<file path="config.mk">
export PLATFORM = asap7
export DESIGN_NAME = cache_mem_interface_flat
export DESIGN_NICKNAME = d
export VERILOG_FILES = /design/src/rtl/cache_mem_if.sv /design/src/rtl/cache_mem_interface.sv /design/src/flat_wrapper.sv
export SDC_FILE = /design/constraint.sdc
export NUM_CORES = 1
export LEC_CHECK = 0
export BUFFER_PORTS_ARGS = -buffer_cell BUFx3_ASAP7_75t_R
export CAP_MARGIN = 20
export CELL_PAD_IN_SITES_DETAIL_PLACEMENT = 1
export CELL_PAD_IN_SITES_GLOBAL_PLACEMENT = 2
export CORE_AREA = 1.5 1.5 16.9 17.1
export CORNER = TC
export DETAILED_ROUTE_END_ITERATION = 10
export DIE_AREA = 0 0 18.4 18.6
export GPL_TIMING_DRIVEN = 1
export HOLD_SLACK_MARGIN = 10.0
export PLACE_DENSITY_LB_ADDON = 0.1
export SLEW_MARGIN = 20
export SYNTH_ARGS = -nofsm -noshare
export SYNTH_HDL_FRONTEND = slang
export SYNTH_SLANG_ARGS = --single-unit
</file>
<file path="constraint.sdc">
# times in ps, capacitances in fF
create_clock -name clk -period 340 [get_ports clk]
set_clock_uncertainty 20 [all_clocks]
set_input_delay 68 -clock clk [delete_from_list [all_inputs] [get_ports clk]]
set_output_delay 68 -clock clk [all_outputs]
set_load 2 [all_outputs]
</file>
<file path="src/rtl/cache_mem_if.sv">
// Controller-facing handshake bundle of the cache main-memory stage: block fill
// requests and dirty-victim write-back pushes.
interface cache_mem_if #(
   parameter int ADDR_W = 14
);
   logic              fill_valid;
   logic [ADDR_W-1:0] fill_addr;
   logic              fill_ready;
   logic              fill_done;
   logic              wb_valid;
   logic [ADDR_W-1:0] wb_addr;
   logic              wb_ready;

   modport master (
      output fill_valid, fill_addr, wb_valid, wb_addr,
      input  fill_ready, fill_done, wb_ready
   );

   modport slave (
      input  fill_valid, fill_addr, wb_valid, wb_addr,
      output fill_ready, fill_done, wb_ready
   );
endinterface

</file>
<file path="src/rtl/cache_mem_interface.sv">
// Main-memory stage behind the cache controller: fills, write-back FIFO, latency model, stats.
// Optional feature macro WB_COALESCE_EN: absorb write-backs that duplicate a buffered block.
module cache_mem_interface #(
   parameter int BLK_ADDR_W  = 14,
   parameter int WB_DEPTH    = 4,
   parameter int MEM_LATENCY = 8,
   parameter int CNT_W       = 14
) (
   input  logic                      clk,
   input  logic                      reset,
   cache_mem_if.slave                bus,
   output logic                      mem_busy,
   output logic [$clog2(WB_DEPTH):0] buf_level,
   output logic [CNT_W-1:0]          fill_count,
   output logic [CNT_W-1:0]          wb_count,
   output logic [CNT_W-1:0]          fwd_count
);
   localparam int PTR_W = $clog2(WB_DEPTH);
   localparam int LVL_W = PTR_W + 1;
   localparam int LAT_W = $clog2(MEM_LATENCY);
   localparam logic [LAT_W-1:0] LAT_LOAD = LAT_W'(MEM_LATENCY - 1);
   localparam logic [LAT_W-1:0] LAT_ZERO = LAT_W'(0);
   localparam logic [LAT_W-1:0] LAT_ONE  = LAT_W'(1);
   localparam logic [LVL_W-1:0] LVL_FULL = LVL_W'(WB_DEPTH);
   localparam logic [LVL_W-1:0] LVL_ZERO = LVL_W'(0);
   localparam logic [LVL_W-1:0] LVL_ONE  = LVL_W'(1);
   localparam logic [PTR_W-1:0] PTR_ZERO = PTR_W'(0);
   localparam logic [PTR_W-1:0] PTR_ONE  = PTR_W'(1);
   localparam logic [CNT_W-1:0] CNT_ZERO = CNT_W'(0);
   localparam logic [CNT_W-1:0] CNT_ONE  = CNT_W'(1);

   typedef enum logic [1:0] {
      IDLE = 2'd0,
      FILL = 2'd1,
      FWD  = 2'd2,
      WB   = 2'd3
   } state_t;

   function automatic logic [CNT_W-1:0] sat_inc(input logic [CNT_W-1:0] v);
      return (&v) ? v : v + CNT_ONE;
   endfunction

   state_t                  state_r, state_nxt_s;
   logic [LAT_W-1:0]        cnt_r, cnt_nxt_s;
   logic [PTR_W-1:0]        head_r, tail_r;
   logic [LVL_W-1:0]        level_r, level_nxt_s;
   logic [BLK_ADDR_W-1:0]   buf_mem_r [WB_DEPTH];
   logic [CNT_W-1:0]        fill_count_r, wb_count_r, fwd_count_r;
   logic full_s, empty_s, fill_ready_s, fill_acc_s, pop_s;
   logic buf_hit_s, wb_dup_s, wb_ready_s, wb_write_s, fwd_hit_s;
   logic access_end_s;

   assign full_s       = (level_r == LVL_FULL);
   assign empty_s      = (level_r == LVL_ZERO);
   assign fill_ready_s = (state_r == IDLE) && !full_s;
   assign fill_acc_s   = bus.fill_valid && fill_ready_s;
   assign pop_s        = (state_r == IDLE) && !fill_acc_s && !empty_s;
   assign access_end_s = (cnt_r == LAT_ZERO);

   // Address match against live buffer entries; the head being popped is not a coalesce target.
   always_comb begin
      buf_hit_s = 1'b0;
      wb_dup_s  = 1'b0;
      for (int i = 0; i < WB_DEPTH; i++) begin
         if ({1'b0, PTR_W'(i) - head_r} < level_r) begin
            if (buf_mem_r[i] == bus.fill_addr) begin
               buf_hit_s = 1'b1;
            end else begin
               buf_hit_s = buf_hit_s;
            end
            if ((buf_mem_r[i] == bus.wb_addr) && !(pop_s && (PTR_W'(i) == head_r))) begin
               wb_dup_s = 1'b1;
            end else begin
               wb_dup_s = wb_dup_s;
            end
         end else begin
            buf_hit_s = buf_hit_s;
            wb_dup_s  = wb_dup_s;
         end
      end
   end

`ifdef WB_COALESCE_EN
   assign wb_ready_s = !full_s || wb_dup_s;
   assign wb_write_s = bus.wb_valid && wb_ready_s && !wb_dup_s;
`else
   assign wb_ready_s = !full_s;
   assign wb_write_s = bus.wb_valid && wb_ready_s;
`endif

   assign fwd_hit_s = buf_hit_s ||
                      (bus.wb_valid && wb_ready_s && (bus.wb_addr == bus.fill_addr));

   // Next-state and latency counter
   always_comb begin
      state_nxt_s = state_r;
      cnt_nxt_s   = cnt_r;
      case (state_r)
         IDLE: begin
            if (fill_acc_s) begin
               state_nxt_s = fwd_hit_s ? FWD : FILL;
               cnt_nxt_s   = LAT_LOAD;
            end else if (pop_s) begin
               state_nxt_s = WB;
               cnt_nxt_s   = LAT_LOAD;
            end else begin
               state_nxt_s = IDLE;
            end
         end
         FILL, WB: begin
            if (access_end_s) begin
               state_nxt_s = IDLE;
            end else begin
               cnt_nxt_s = cnt_r - LAT_ONE;
            end
         end
         FWD:     state_nxt_s = IDLE;
         default: state_nxt_s = IDLE;
      endcase
   end

   // Occupancy: a push and a pop on the same edge cancel out
   always_comb begin
      case ({wb_write_s, pop_s})
         2'b10:   level_nxt_s = level_r + LVL_ONE;
         2'b01:   level_nxt_s = level_r - LVL_ONE;
         default: level_nxt_s = level_r;
      endcase
   end

   // FSM, FIFO pointers and statistics
   always_ff @(posedge clk or posedge reset) begin
      if (reset) begin
         state_r      <= IDLE;
         cnt_r        <= LAT_ZERO;
         head_r       <= PTR_ZERO;
         tail_r       <= PTR_ZERO;
         level_r      <= LVL_ZERO;
         fill_count_r <= CNT_ZERO;
         wb_count_r   <= CNT_ZERO;
         fwd_count_r  <= CNT_ZERO;
      end else begin
         state_r <= state_nxt_s;
         cnt_r   <= cnt_nxt_s;
         level_r <= level_nxt_s;
         if (wb_write_s) tail_r <= tail_r + PTR_ONE;
         if (pop_s)      head_r <= head_r + PTR_ONE;
         if ((state_r == FILL) && access_end_s) fill_count_r <= sat_inc(fill_count_r);
         if ((state_r == WB) && access_end_s)   wb_count_r   <= sat_inc(wb_count_r);
         if (state_r == FWD)                    fwd_count_r  <= sat_inc(fwd_count_r);
      end
   end

   // Buffer storage; only entries inside [head, head+level) are ever read
   always_ff @(posedge clk) begin
      if (wb_write_s) buf_mem_r[tail_r] <= bus.wb_addr;
   end

   assign bus.fill_ready = fill_ready_s;
   assign bus.wb_ready   = wb_ready_s;
   assign bus.fill_done  = (state_r == FWD) || ((state_r == FILL) && access_end_s);
   assign mem_busy       = (state_r == FILL) || (state_r == WB);
   assign buf_level      = level_r;
   assign fill_count     = fill_count_r;
   assign wb_count       = wb_count_r;
   assign fwd_count      = fwd_count_r;
endmodule

</file>
<file path="src/flat_wrapper.sv">
// flat-port wrapper written by rule: the top's interface ports become plain ports
module cache_mem_interface_flat 
#(
   parameter int BLK_ADDR_W  = 14,
   parameter int WB_DEPTH    = 4,
   parameter int MEM_LATENCY = 8,
   parameter int CNT_W       = 14
)
  (clk, reset, mem_busy, buf_level, fill_count, wb_count, fwd_count, bus_fill_valid, bus_fill_addr, bus_wb_valid, bus_wb_addr, bus_fill_ready, bus_fill_done, bus_wb_ready);
  cache_mem_if #(.ADDR_W(14)) bus_i ();
  input  logic clk;
  input  logic reset;
  output logic mem_busy;
  output logic [$clog2(WB_DEPTH):0] buf_level;
  output logic [CNT_W-1:0] fill_count;
  output logic [CNT_W-1:0] wb_count;
  output logic [CNT_W-1:0] fwd_count;
  input wire logic [$bits(bus_i.fill_valid)-1:0] bus_fill_valid;
  input wire logic [$bits(bus_i.fill_addr)-1:0] bus_fill_addr;
  input wire logic [$bits(bus_i.wb_valid)-1:0] bus_wb_valid;
  input wire logic [$bits(bus_i.wb_addr)-1:0] bus_wb_addr;
  output wire logic [$bits(bus_i.fill_ready)-1:0] bus_fill_ready;
  output wire logic [$bits(bus_i.fill_done)-1:0] bus_fill_done;
  output wire logic [$bits(bus_i.wb_ready)-1:0] bus_wb_ready;
  assign bus_i.fill_valid = bus_fill_valid;
  assign bus_i.fill_addr = bus_fill_addr;
  assign bus_i.wb_valid = bus_wb_valid;
  assign bus_i.wb_addr = bus_wb_addr;
  assign bus_fill_ready = bus_i.fill_ready;
  assign bus_fill_done = bus_i.fill_done;
  assign bus_wb_ready = bus_i.wb_ready;
  cache_mem_interface #(.BLK_ADDR_W(BLK_ADDR_W), .WB_DEPTH(WB_DEPTH), .MEM_LATENCY(MEM_LATENCY), .CNT_W(CNT_W)) u_core (.clk(clk), .reset(reset), .bus(bus_i), .mem_busy(mem_busy), .buf_level(buf_level), .fill_count(fill_count), .wb_count(wb_count), .fwd_count(fwd_count));
endmodule
</file>
## After elaboration in Yosys (flattened, before gate mapping)

Memories as Yosys holds them, arrays and structs flattened.
Cells that the tools add are included.

- Input bits: 32
- Memories kept: 1
- Register bits after elaboration: 54
- Word-level logic and storage cells: 89
- Output and inout bits: 49
- Memory bits (writable): 56

Memory list:

| memory | depth | width | read ports | clocked after memory_dff | wr ports | RTL line | RTL |
|---|---|---|---|---|---|---|---|
| u_core.buf_mem_r | 4 | 14 | 4 | 0 | 1 | cache_mem_interface.sv:47 | `logic [BLK_ADDR_W-1:0] buf_mem_r [WB_DEPTH];` |

- $add $sub $neg: 12
- Bitwise gates (word level): 3
- Reduce and logical (&&, ||, !) cells: 27
- Multiplexer cells: 20
- Eq/ne operators: 14
- $lt $le $gt $ge: 4

Operators by type and width:

| cell | count |
|---|---|
| equality test 14 bit | 5 |
| adder 14 x 1 -> 14 bit (second input constant) | 3 |
| AND reduction 14 bit | 3 |
| < comparator 2 x 3 -> 1 bit | 4 |
| case mux 3 bit (2 select lines) | 2 |
| 2-to-1 mux 1 bit | 10 |
| 2-to-1 mux 3 bit | 3 |
| logical AND 1 bit | 8 |
| 2-to-1 mux 2 bit | 4 |
| equality test 2 bit (second input constant) | 3 |
| zero test 3 bit | 2 |
| case mux 2 bit (3 select lines) | 1 |
| AND reduction 2 bit | 3 |
| subtractor 3 x 1 -> 3 bit (second input constant) | 2 |
| adder 2 x 1 -> 2 bit (second input constant) | 2 |
| equality test 2 x 1 -> 1 bit (second input constant) | 2 |
| nonzero test 2 bit | 2 |
| subtractor 1 x 2 -> 2 bit (first input constant) | 2 |
| subtractor 2 bit (first input constant) | 2 |
| adder 3 x 1 -> 3 bit (second input constant) | 1 |
| equality test 3 bit (second input constant) | 1 |
| zero test 1 bit | 3 |
| logical OR 1 bit | 3 |
| inequality test 3 x 1 -> 1 bit (second input constant) | 1 |
| 6 further kinds | 8 |

## Logic depth before layout (Yosys ltp)

Gate-level depths: netlist (run 1).

- Word-level depth: 13
- Mapped depth: 9
- Mapped depth without buffers: 6

## Least setup slack after synthesis (run 1)

OpenSTA, ideal clock, no wires.

- Kind: register -> register
- Start: register u_core.fill_count_r[1], in the netlist u_core.fill_count[1]
- End: register u_core.fill_count_r[11], in the netlist u_core.fill_count[11]
- Clock period less this slack: 365.0 ps
- Library setup time: 26.8 ps
- Required time: 293.2 ps
- Arrival time: 318.2 ps
- Path buffers: 1
- Setup slack: -25.0 ps
- Stages on the path, launching flop included: 8
- Cells stage by stage: DFFASRHQNx1 > OR4x1 > OR4x1 > OR5x1 > NAND2x1 > BUFx6f > OR3x1 > XNOR2x1

- Word-level cells in the longest chain between the ends: 3
- Elaborated cells on any way between the ends: 4
- Classes of those cells: 1 x add/sub; 1 x bitwise; 2 x reduce/logical

Ends and longest elaborated chain:

| what | RTL line | RTL |
|---|---|---|
| start: declaration | cache_mem_interface.sv:48 | `logic [CNT_W-1:0] fill_count_r, wb_count_r, fwd_count_r;` |
| start signal: assignment | cache_mem_interface.sv:148 | `if ((state_r == FILL) && access_end_s) fill_count_r <= sat_inc(fill_count_r);` |
| parallel branches: the longest is 3 deep, another holds adder 14 x 1 -> 14 bit | n/a |  |

Several ways; the timed one is not identified.
A chain may end at the register's enable or synchronous reset.

## Worst setup path in the final report (run 1)

- Start: register u_core.cnt_r[2]
- End: output bus_fill_done

- Word-level cells in the longest chain between the ends: 3

Ends and longest elaborated chain:

| what | RTL line | RTL |
|---|---|---|
| start: declaration | cache_mem_interface.sv:44 | `logic [LAT_W-1:0] cnt_r, cnt_nxt_s;` |
| start signal: assignment | cache_mem_interface.sv:144 | `cnt_r <= cnt_nxt_s;` |
| zero test 3 bit | cache_mem_interface.sv:58 | `assign access_end_s = (cnt_r == LAT_ZERO);` |
| logical AND 1 bit | cache_mem_interface.sv:161 | `assign bus.fill_done = (state_r == FWD) \|\| ((state_r == FILL) && access_end_s);` |
| logical OR 1 bit | cache_mem_interface.sv:161 |  |
| end: declaration | flat_wrapper.sv:23 | `output wire logic [$bits(bus_i.fill_done)-1:0] bus_fill_done;` |

Every way passes these cells.

==> results of run 1 <==
-- power groups by stage --
stage	clock network [W]	registers, W	logic (W)
after floorplan	0	0.000702	0.000607
after global placement	0	0.000714	0.000738
after detailed placement	0	0.000716	0.000744
after CTS	0.000270	0.000691	0.000775
after global routing	0.000279	0.000699	0.000815
final	0.000265	0.000689	0.000777
-- Yosys cell counts, types with 2 or more instances --
| master | n |
|---|---|
| OR3x2 | 3 |
| AND5x1 | 4 |
| NOR2x1 | 64 |
| XOR2x2 | 33 |
| DFFASRHQNx1 | 54 |
| OA22x2 | 4 |
| OR4x1 | 11 |
| AND4x1 | 11 |
| BUFx3 | 2 |
| OAI21x1 | 17 |
| OR4x2 | 2 |
| OA21x2 | 9 |
| BUFx2 | 29 |
| OR5x1 | 11 |
| NAND2x1 | 12 |
| OA211x2 | 3 |
| AOI22x1 | 6 |
| INVx1 | 61 |
| AND3x1 | 14 |
| DFFHQNx1 | 56 |
| XNOR2x2 | 46 |
| OR3x1 | 17 |
| AND2x2 | 16 |
| OAI22x1 | 2 |
| XNOR2x1 | 6 |
| AOI21x1 | 2 |
| AO21x1 | 65 |
| OR2x2 | 10 |
-- critical path: cells and delay by family (launching register included) --
kind / cells / cell delay, ps
AND/OR/NAND/NOR: 3 / 90
flip-flops: 1 / 65
buffers and inverters: 1 / 18
-- registers in the layout, summed over array words and instances, names as in the netlist --
signal             flops
u_core.tail_r          2
u_core.buf_level       3
u_core.state_r         2
u_core.fill_count     14
u_core.wb_count       14
u_core.head_r          2
u_core.buf_mem_r      56
u_core.cnt_r           3
u_core.fwd_count      14
-- timing repair --
item | CTS | global route
resized for setup | 3 | 2
setup buffers | 5 | 6
hold buffers | 16 | 4
pin swaps | 0 | 3
endpoints found under the setup margin | 10 | 6
endpoints found under the hold margin | 83 | 6
-- cell type report --
class                      count  area, um^2  area share, %
tie                           54        2.36           2.28
tap                          114        3.32           3.21
clock buffer                  12        1.90           1.83
clock inverter                 4       0.860          0.831
timing repair buffer         153        13.5           13.0
sequential                   110        36.8           35.5
multi-input combinational    375        42.1           40.6
inverter                      62        2.74           2.65
-- per-stage QoR --
| step | setup slack, ps | area (um^2) | cells |
|---|---|---|---|
| 2_1_floorplan | -24.3 | 86.2 | 633 |
| 3_3_place_gp | 2.08 | 98.2 | 837 |
| 3_5_place_dp | -5.26 | 98.2 | 837 |
| 4_1_cts | 4.47 | 103 | 874 |
| 5_1_grt | 0.0205 | 104 | 884 |
| 6_report | 10.0 | 104 | 884 |
-- cell families after synthesis --
logic type	Yosys count	synth area share [%]
AND/OR/NAND/NOR	176	19.5
AO/OA/AOI/OAI	113	14.0
flip-flops	110	43.9
buffers and inverters	94	6.15
XOR/XNOR	85	16.4
adder cells (fa/ha/maj)	1	0.156
other	1	0.0521
-- how the worst min path moves through the flow --
stage                              endpoint  slack, ps  depth (start not counted)
finish               u_core.buf_mem_r[0][5]         15                          3
global route         u_core.buf_mem_r[0][5]         10                          3
CTS                 u_core.buf_mem_r[0][13]         11                          3
detailed placement          u_core.cnt_r[2]         38                          1
global placement            u_core.cnt_r[2]         37                          1
floorplan                   u_core.cnt_r[2]         35                          1
-- layer usage --
metal / global-route usage, % / up-vias / share of wire, % / wire length, um
M1: - / 2220 / - / -
M2: 14.1 / 3186 / 42 / 768
M3: 13.9 / 172 / 51 / 943
M4: 1.34 / 56 / 4.0 / 73
M5: 2.03 / 2 / 3.3 / 61
M6: 0 / 0 / 0 / 0
M7: 0 / - / 0 / 0
==> summary.md, run 1 <==
| Metric | Value |
|---|---|
| Slew Limit Fails | `0` |
| Clock Latency Late Sink | `70 ps` |
| Total power | `0.00173 W` |
| Setup crit end kind | `output pin` |
| Antenna cell count | `0` |
| DRT iter0 DRCs | `77` |
| Initial Util | `35.6%` |
| Top cell type's share of synthesized area | `24.4%` |
| Fin crit share | `97.0%` |
| Die height | `18.6 um` |
| Clock transition at path regs | `33 ps` |
| Htree depth | `3` |
| Drt wl/cell | `2.09 um` |
| Synth top area cells | `DFFASRHQNx1 24%, DFFHQNx1 19%, XNOR2x2 8.8%` |
| Critical Setup Path Class | `flip-flop to output pin` |
| # setup viols final | `0` |
| Crit. Startpoint | `u_core.cnt_r[2]` |
| Reg-to-Reg End | `u_core.fill_count[11]` |
| Die width | `18.4 um` |
| Max rail drop VDD | `3.88 mV` |
| Pwr dens | `16700 nW/um^2` |
| Worst-case clock buffer depth | `2` |
| Commonest non-fill, non-tap cells in the layout | `126 x BUFx3, 65 x AO21x1, 64 x NOR2x1` |
| Flop2flop setup slack | `10 ps` |
| Max Clk Rate | `3030 MHz` |
| Sequential Power Share | `39.8%` |
| TNS Setup | `0 ps` |
| Synth warn | `1` |
| Leakage | `84.7 nW` |
| Ys async rst share | `49.1%` |
| Total global-route track usage | `6.47%` |
| Final period demand of the worst path | `330 ps` |
| Mapped Cells | `580` |
| Core area | `236 um^2` |
| Max-cap viol count | `0` |
| Status | `finished, final reports clean` |
| Minimum hold slack | `15.3 ps` |
| Commonest non-fill, non-tap cell in the layout | `BUFx3` |
| Worst setup SP type | `flip-flop` |
| DR pass1 iterations | `4` |
| Crit path max fanout | `3` |
| Post-layout util | `43.9%` |
| DRC violations left | `0` |
| Synth Flop Type | `DFFHQNx1` |
| Yosys cell types | `38` |
| Area added between synthesis and finish | `23.4%` |
| Worst EP required | `252 ps` |
| Switching share of power | `34.2%` |
| Share of layout cells above drive strength 1 | `39.2%` |
| Clock share of power | `15.3%` |
| CTS Sinks | `110` |
| Setup repair after global routing missed its margin | `no` |
| Via density | `6.38` |
| Cts bufs inserted | `9` |
| Clock root cell | `BUFx4` |
| Largest net degree at the start of global routing | `29` |
| Worst hold path type | `input pin to flip-flop` |
| CTS tree | `done` |
| Avg Inst Size Synth | `0.145 um^2` |
| Rel. slew slack | `58.8%` |
| Hold Vio Cnt, Final | `0` |
| Final net count | `797` |
| Register area share after synthesis | `43.9%` |
| Crit-path slowest cell | `DFFASRHQNx1` |
| Via count | `5636` |
| Actual slew at the worst max-slew pin | `132 ps` |
| Logic pwr share | `44.9%` |
| Slowest stage delay, CP | `65 ps` |
| Row Count | `57` |
| Synthesis-stage register bit count | `110` |
| Crit-path cells | `AND3x2 -> AND3x4 -> OR2x2 -> BUFx3` |
| Reg2Reg Launch Point | `u_core.fill_count[3]` |
| Cell taking the most area after synthesis | `DFFASRHQNx1` |
| Critical path endpoint | `bus_fill_done` |
| Sw Pwr | `0.000591 W` |
| Global-route wire length before repair | `2840 um` |
| Placer Congestion | `0.531` |
| Int Pwr | `0.00114 W` |
| HP Start | `bus_wb_addr[5]` |
| Fillers | `1483` |
| # port buffers | `80` |
| Reg2Reg Depth | `6` |
| DP HPWL | `1400 um` |
| IO Count | `81` |
| Synthesized area | `83.9 um^2` |
| Antenna Nets Post-Route | `0` |
| Die footprint | `342 um^2` |
| Total gr overflow | `0` |
| Total wire length | `1850 um` |
| Number of global-route vias before repair | `5436` |
| Worst path arrival time | `242 ps` |
Power figures use the tool's default switching activity.
==> inputs of run 2 (changes only) <==
--- a/config.mk
+++ b/config.mk
@@ -9,10 +9,10 @@
 export CAP_MARGIN = 20
 export CELL_PAD_IN_SITES_DETAIL_PLACEMENT = 1
 export CELL_PAD_IN_SITES_GLOBAL_PLACEMENT = 2
-export CORE_AREA = 1.5 1.5 16.9 17.1
+export CORE_AREA = 1.5 1.5 20 20.2
 export CORNER = TC
 export DETAILED_ROUTE_END_ITERATION = 10
-export DIE_AREA = 0 0 18.4 18.6
+export DIE_AREA = 0 0 21.5 21.7
 export GPL_TIMING_DRIVEN = 1
 export HOLD_SLACK_MARGIN = 10.0
 export PLACE_DENSITY_LB_ADDON = 0.1
==> summary.md, run 2 (synthesis gave the netlist of run 1 again) <==
| Metric | Value |
|---|---|
| Clock share of power | `14.5%` |
| # setup viols final | `0` |
| Area added between synthesis and finish | `24.9%` |
| Worst setup SP type | `flip-flop` |
| HP Start | `bus_wb_addr[4]` |
| Die width | `21.5 um` |
| Max rail drop VDD | `3.13 mV` |
| Slew Limit Fails | `0` |
| Rel. slew slack | `67.9%` |
| Setup repair after global routing missed its margin | `yes` |
| Total wire length | `2070 um` |
| Int Pwr | `0.00115 W` |
| Final period demand of the worst path | `331 ps` |
| Via count | `5688` |
| Routed wl M4 | `98 um` |
| Status | `finished, final reports clean` |
| Cts bufs inserted | `9` |
| Layout Cells excl Fill | `923` |
| Row Count | `68` |
| # port buffers | `80` |
| Worst hold path type | `input pin to flip-flop` |
| Core area | `339 um^2` |
| Commonest non-fill, non-tap cells in the layout | `132 x BUFx3, 65 x AO21x1, 64 x NOR2x1` |
| Placer Congestion | `0.557` |
| Die height | `21.7 um` |
| Worst EP required | `377 ps` |
| DRC violations left | `0` |
| Crit. Startpoint | `u_core.wb_count[4]` |
| Drt wl/cell | `2.24 um` |
| Reg2Reg Launch Point | `u_core.wb_count[4]` |
| M3 WL post-DR | `1000 um` |
| Die footprint | `467 um^2` |
| Max Clk Rate | `3020 MHz` |
| Sequential Power Share | `39.6%` |
| CTS tree | `done` |
| Total power | `0.00175 W` |
| TNS Setup | `0 ps` |
| Via density | `6.16` |
| Total gr overflow | `0` |
| Commonest non-fill, non-tap cell in the layout | `BUFx3` |
| Largest net degree at the start of global routing | `29` |
| Placed Instances | `864` |
| Top routing layer in use | `M5` |
| DR pass1 iterations | `4` |
| Sw Pwr | `0.000597 W` |
| Initial Util | `24.7%` |
| Global-route wire length before repair | `3150 um` |
| Total global-route track usage | `5.42%` |
| CTS Sinks | `110` |
| Actual slew at the worst max-slew pin | `103 ps` |
| Switching share of power | `34.2%` |
| Max-cap viol count | `0` |
| IO Count | `81` |
| Share of layout cells above drive strength 1 | `40.4%` |
| Antenna Nets Post-Route | `0` |
| Worst-case clock buffer depth | `2` |
| Number of global-route vias before repair | `5548` |
| Setup crit end kind | `flip-flop` |
| Minimum hold slack | `17.6 ps` |
| Fin crit share | `97.3%` |
| Leakage | `85.5 nW` |
| Clock Latency Late Sink | `72 ps` |
| Crit path max fanout | `5` |
| Clock transition at path regs | `34 ps` |
| Final net count | `814` |
| Critical Setup Path Class | `flip-flop to flip-flop` |
| Antenna cell count | `0` |
| Post-layout util | `30.9%` |
| Pwr dens | `16600 nW/um^2` |
| Logic pwr share | `45.9%` |
| Biggest register | `u_core.buf_mem_r` |
| Clock root cell | `BUFx4` |
| DP HPWL | `1560 um` |
| Worst path arrival time | `368 ps` |
| Max reg flops | `56` |
| DRT iter0 DRCs | `83` |
| Hold Vio Cnt, Final | `0` |
| DRT M2 WL | `893 um` |
| Htree depth | `3` |
[run 2: changes by cell type in the layout (fill, tap and decap cells not counted)]
| cell | change |
|---|---|
| INVx6 | -1 |
| BUFx4f | +2 |
| NAND2x1 | +1 |
| CKINVDCx5p33 | -1 |
| INVx3 | +4 |
| NAND2x2 | -1 |
| INVx5 | -1 |
| BUFx6f | -2 |
| BUFx4 | -1 |
| BUFx3 | +6 |
| CKINVDCx8 | -1 |
| BUFx2 | +12 |
[run 2: worst paths after layout]
path	end	slack, ps	depth (start not counted)
max	u_core.wb_count[4]	9	6
min	u_core.buf_mem_r[1][4]	18	3
max reg2reg	u_core.wb_count[4]	9	6
min reg2reg	u_core.fill_count[13]	39	1
max in group asynchronous	u_core.fwd_count[5]	245	4
min in group asynchronous	u_core.head_r[0]	19	4
[run 2: power by group through the flow]
stage / clock network (W) / logic, W / registers (W)
after floorplan: 0 / 0.000607 / 0.000702
after global placement: 0 / 0.000766 / 0.000711
after detailed placement: 0 / 0.000769 / 0.000711
after CTS: 0.000263 / 0.000796 / 0.000693
after global routing: 0.000275 / 0.000843 / 0.000701
final: 0.000254 / 0.000801 / 0.000691
[run 2: cell type report]
| cell class | count | area [um^2] |
|---|---|---|
| inverter | 62 | 2.74 |
| clock buffer | 12 | 1.91 |
| multi-input combinational | 375 | 42.0 |
| sequential | 110 | 36.8 |
| fill | 1820 | 234 |
| clock inverter | 4 | 0.292 |
| tie | 54 | 2.36 |
| timing repair buffer | 170 | 14.7 |
| tap | 136 | 3.97 |
[run 2: critical path, stage by stage (launching register included)]
cell	delay, ps
DFFASRHQNx1	66
OR5x1	60
OR5x1	59
OAI21x1	33
OR3x1	30
OR3x1	23
XNOR2x2	25
[run 2: through the flow]
step                      cell area, um^2  worst slack (ps)
final                                 105              9.12
after global routing                  105             -6.35
after CTS                             104              1.67
after floorplan                      86.2             -24.3
after detailed placement             99.2              7.02
after global placement               99.2              7.70
[run 2: what timing repair did]
| item | in CTS | in global routing |
|---|---|---|
| hold endpoints to repair | 111 | 12 |
| gates cloned | 0 | 0 |
| setup buffers | 5 | 6 |
| pin swaps | 1 | 3 |
| resized for setup | 3 | 1 |
| hold buffers | 26 | 6 |
| endpoints found under the setup margin | 3 | 9 |
[run 2: layer usage]
layer	vias to the layer above	GRT usage (%)
M1	2253	-
M2	3223	12.3
M3	156	10.8
M4	56	1.52
M5	0	1.87
M6	0	0
M7	-	0
==> inputs of run 3 (changes only) <==
--- a/config.mk
+++ b/config.mk
@@ -15,7 +15,7 @@
 export DIE_AREA = 0 0 21.5 21.7
 export GPL_TIMING_DRIVEN = 1
 export HOLD_SLACK_MARGIN = 10.0
-export PLACE_DENSITY_LB_ADDON = 0.1
+export PLACE_DENSITY = 0.58
 export SLEW_MARGIN = 20
 export SYNTH_ARGS = -nofsm -noshare
 export SYNTH_HDL_FRONTEND = slang
==> summary.md, run 3 (synthesis gave the netlist of run 1 again) <==
| Metric | Value |
|---|---|
| IO Count | `81` |
| Row Count | `68` |
| Max-cap viol count | `0` |
| Worst-case clock buffer depth | `2` |
| Multi-input logic area | `42.1 um^2` |
| Core area | `339 um^2` |
| Fillers | `1823` |
| Reg2Reg Depth | `7` |
| Placer Congestion | `0.568` |
| Final period demand of the worst path | `330 ps` |
| Number of global-route vias before repair | `5482` |
| Crit path max fanout | `2` |
| Reg area | `36.8 um^2` |
| Setup repair after global routing missed its margin | `yes` |
| Drt wl/cell | `2.16 um` |
| DRT iter0 DRCs | `67` |
| DP HPWL | `1510 um` |
| Clock root cell | `BUFx4` |
| Leakage | `84.9 nW` |
| Commonest non-fill, non-tap cell in the layout | `BUFx3` |
| Die width | `21.5 um` |
| Hold Vio Cnt, Final | `0` |
| Cts bufs inserted | `9` |
| # port buffers | `80` |
| Endpoint, Worst Hold | `u_core.buf_mem_r[0][0]` |
| Fin crit share | `97.1%` |
| Final net count | `804` |
| DRC violations left | `0` |
| Commonest non-fill, non-tap cells in the layout | `126 x BUFx3, 65 x AO21x1, 64 x NOR2x1` |
| Die footprint | `467 um^2` |
| Global-route wire length before repair | `3030 um` |
| Actual slew at the worst max-slew pin | `141 ps` |
| TNS Setup | `0 ps` |
| Critical Setup Path Class | `flip-flop to output pin` |
| Worst path arrival time | `242 ps` |
| Total gr overflow | `0` |
| Largest net degree at the start of global routing | `30` |
| Routed wl M4 | `113 um` |
| Initial Util | `24.7%` |
| Status | `finished, final reports clean` |
| Antenna cell count | `0` |
| Clock Latency Late Sink | `70 ps` |
| Reg2Reg Launch Point | `u_core.fill_count[3]` |
| CTS Sinks | `110` |
| Total power | `0.00172 W` |
| DR pass1 iterations | `2` |
| DRT M2 WL | `844 um` |
| Pwr dens | `16500 nW/um^2` |
| # setup viols final | `0` |
| Die height | `21.7 um` |
| Biggest register | `u_core.buf_mem_r` |
| Antenna Nets Post-Route | `0` |
| Worst setup SP type | `flip-flop` |
| Total global-route track usage | `5.13%` |
| Max rail drop VDD | `3.51 mV` |
| CTS tree | `done` |
| Area added between synthesis and finish | `24.0%` |
| Flop2flop setup slack | `11 ps` |
| Slew Limit Fails | `0` |
| Reg-to-Reg End | `u_core.fill_count[11]` |
| HP Start | `bus_wb_addr[0]` |
| Max Clk Rate | `3030 MHz` |
| Worst EP required | `252 ps` |
| Htree depth | `3` |
| Clock transition at path regs | `34 ps` |
| Share of layout cells above drive strength 1 | `39.9%` |
| Worst hold path type | `input pin to flip-flop` |
| Layout Cells excl Fill | `913` |
| Setup crit end kind | `output pin` |
| M3 WL post-DR | `963 um` |
| Via density | `6.20` |
| Max reg flops | `56` |
| Crit. Startpoint | `u_core.cnt_r[0]` |
| Rel. slew slack | `55.8%` |
| Total wire length | `1970 um` |
| WHS Path Cells | `3` |
| Via count | `5657` |
| Placed Instances | `860` |
-- run 3: cell types whose count changed in the layout (fill, tap and decap cells not counted), sizes merged --
| cell | previous run | this run |
|---|---|---|
| BUF | 182 | 173 |
| INV | 66 | 65 |
-- run 3: critical path: stages, from the launching register on --
cell	delay [ps]
DFFASRHQNx1	69
AND3x4	36
AND3x4	24
OR2x2	25
BUFx6f	18
-- run 3: power breakdown --
part	leakage (nW)	switching (W)	internal [W]
Clock	2.51	0.000135	0.0000972
Sequential	21.2	0.000122	0.000570
Combinational	61.2	0.000337	0.000459
Total	84.9	0.000594	0.00113
-- run 3: per-layer routing --
| metal | share of wire [%] | track usage [%] | up-vias |
|---|---|---|---|
| M5 | 2.7 | 1.39 | 0 |
| M7 | 0 | 0 | - |
| M1 | - | - | 2232 |
| M6 | 0 | 0 | 0 |
| M2 | 43 | 11.7 | 3190 |
| M4 | 5.7 | 1.69 | 40 |
| M3 | 49 | 10.2 | 195 |
-- run 3: layout make-up --
type	instances	share of cell area, %
timing repair buffer	160	13.5
clock inverter	3	0.280
tap	136	3.81
multi-input combinational	375	40.5
tie	54	2.27
inverter	62	2.66
sequential	110	35.4
clock buffer	13	1.60
-- run 3: timing repair --
item	in CTS	in global routing
setup buffers	3	8
resized for setup	3	5
endpoints found under the setup margin	2	5
hold buffers	17	9
cloned	0	0
hold endpoints to repair	85	25
pin swaps	0	6
-- run 3: stage by stage --
step	hold slack, ps	instance area, um^2	setup WS, ps	util (%)
global route	10.9	104	-2.76	30.7
floorplan	34.5	86.2	-24.3	-
CTS	10.3	102	-4.23	30.2
finish	15.6	104	9.98	30.7
detailed placement	38.2	98.9	6.85	29.2
global placement	36.8	98.9	7.15	29.2
-- run 3: worst max path at each step --
stage,depth (start not counted),slack [ps],endpoint
after floorplan,7,-24,u_core.fill_count[11]
after global placement,7,7,u_core.state_r[1]
after detailed placement,7,7,u_core.fill_count[11]
after CTS,4,-4,bus_fill_done
after global routing,4,-3,bus_fill_done
final,4,10,bus_fill_done
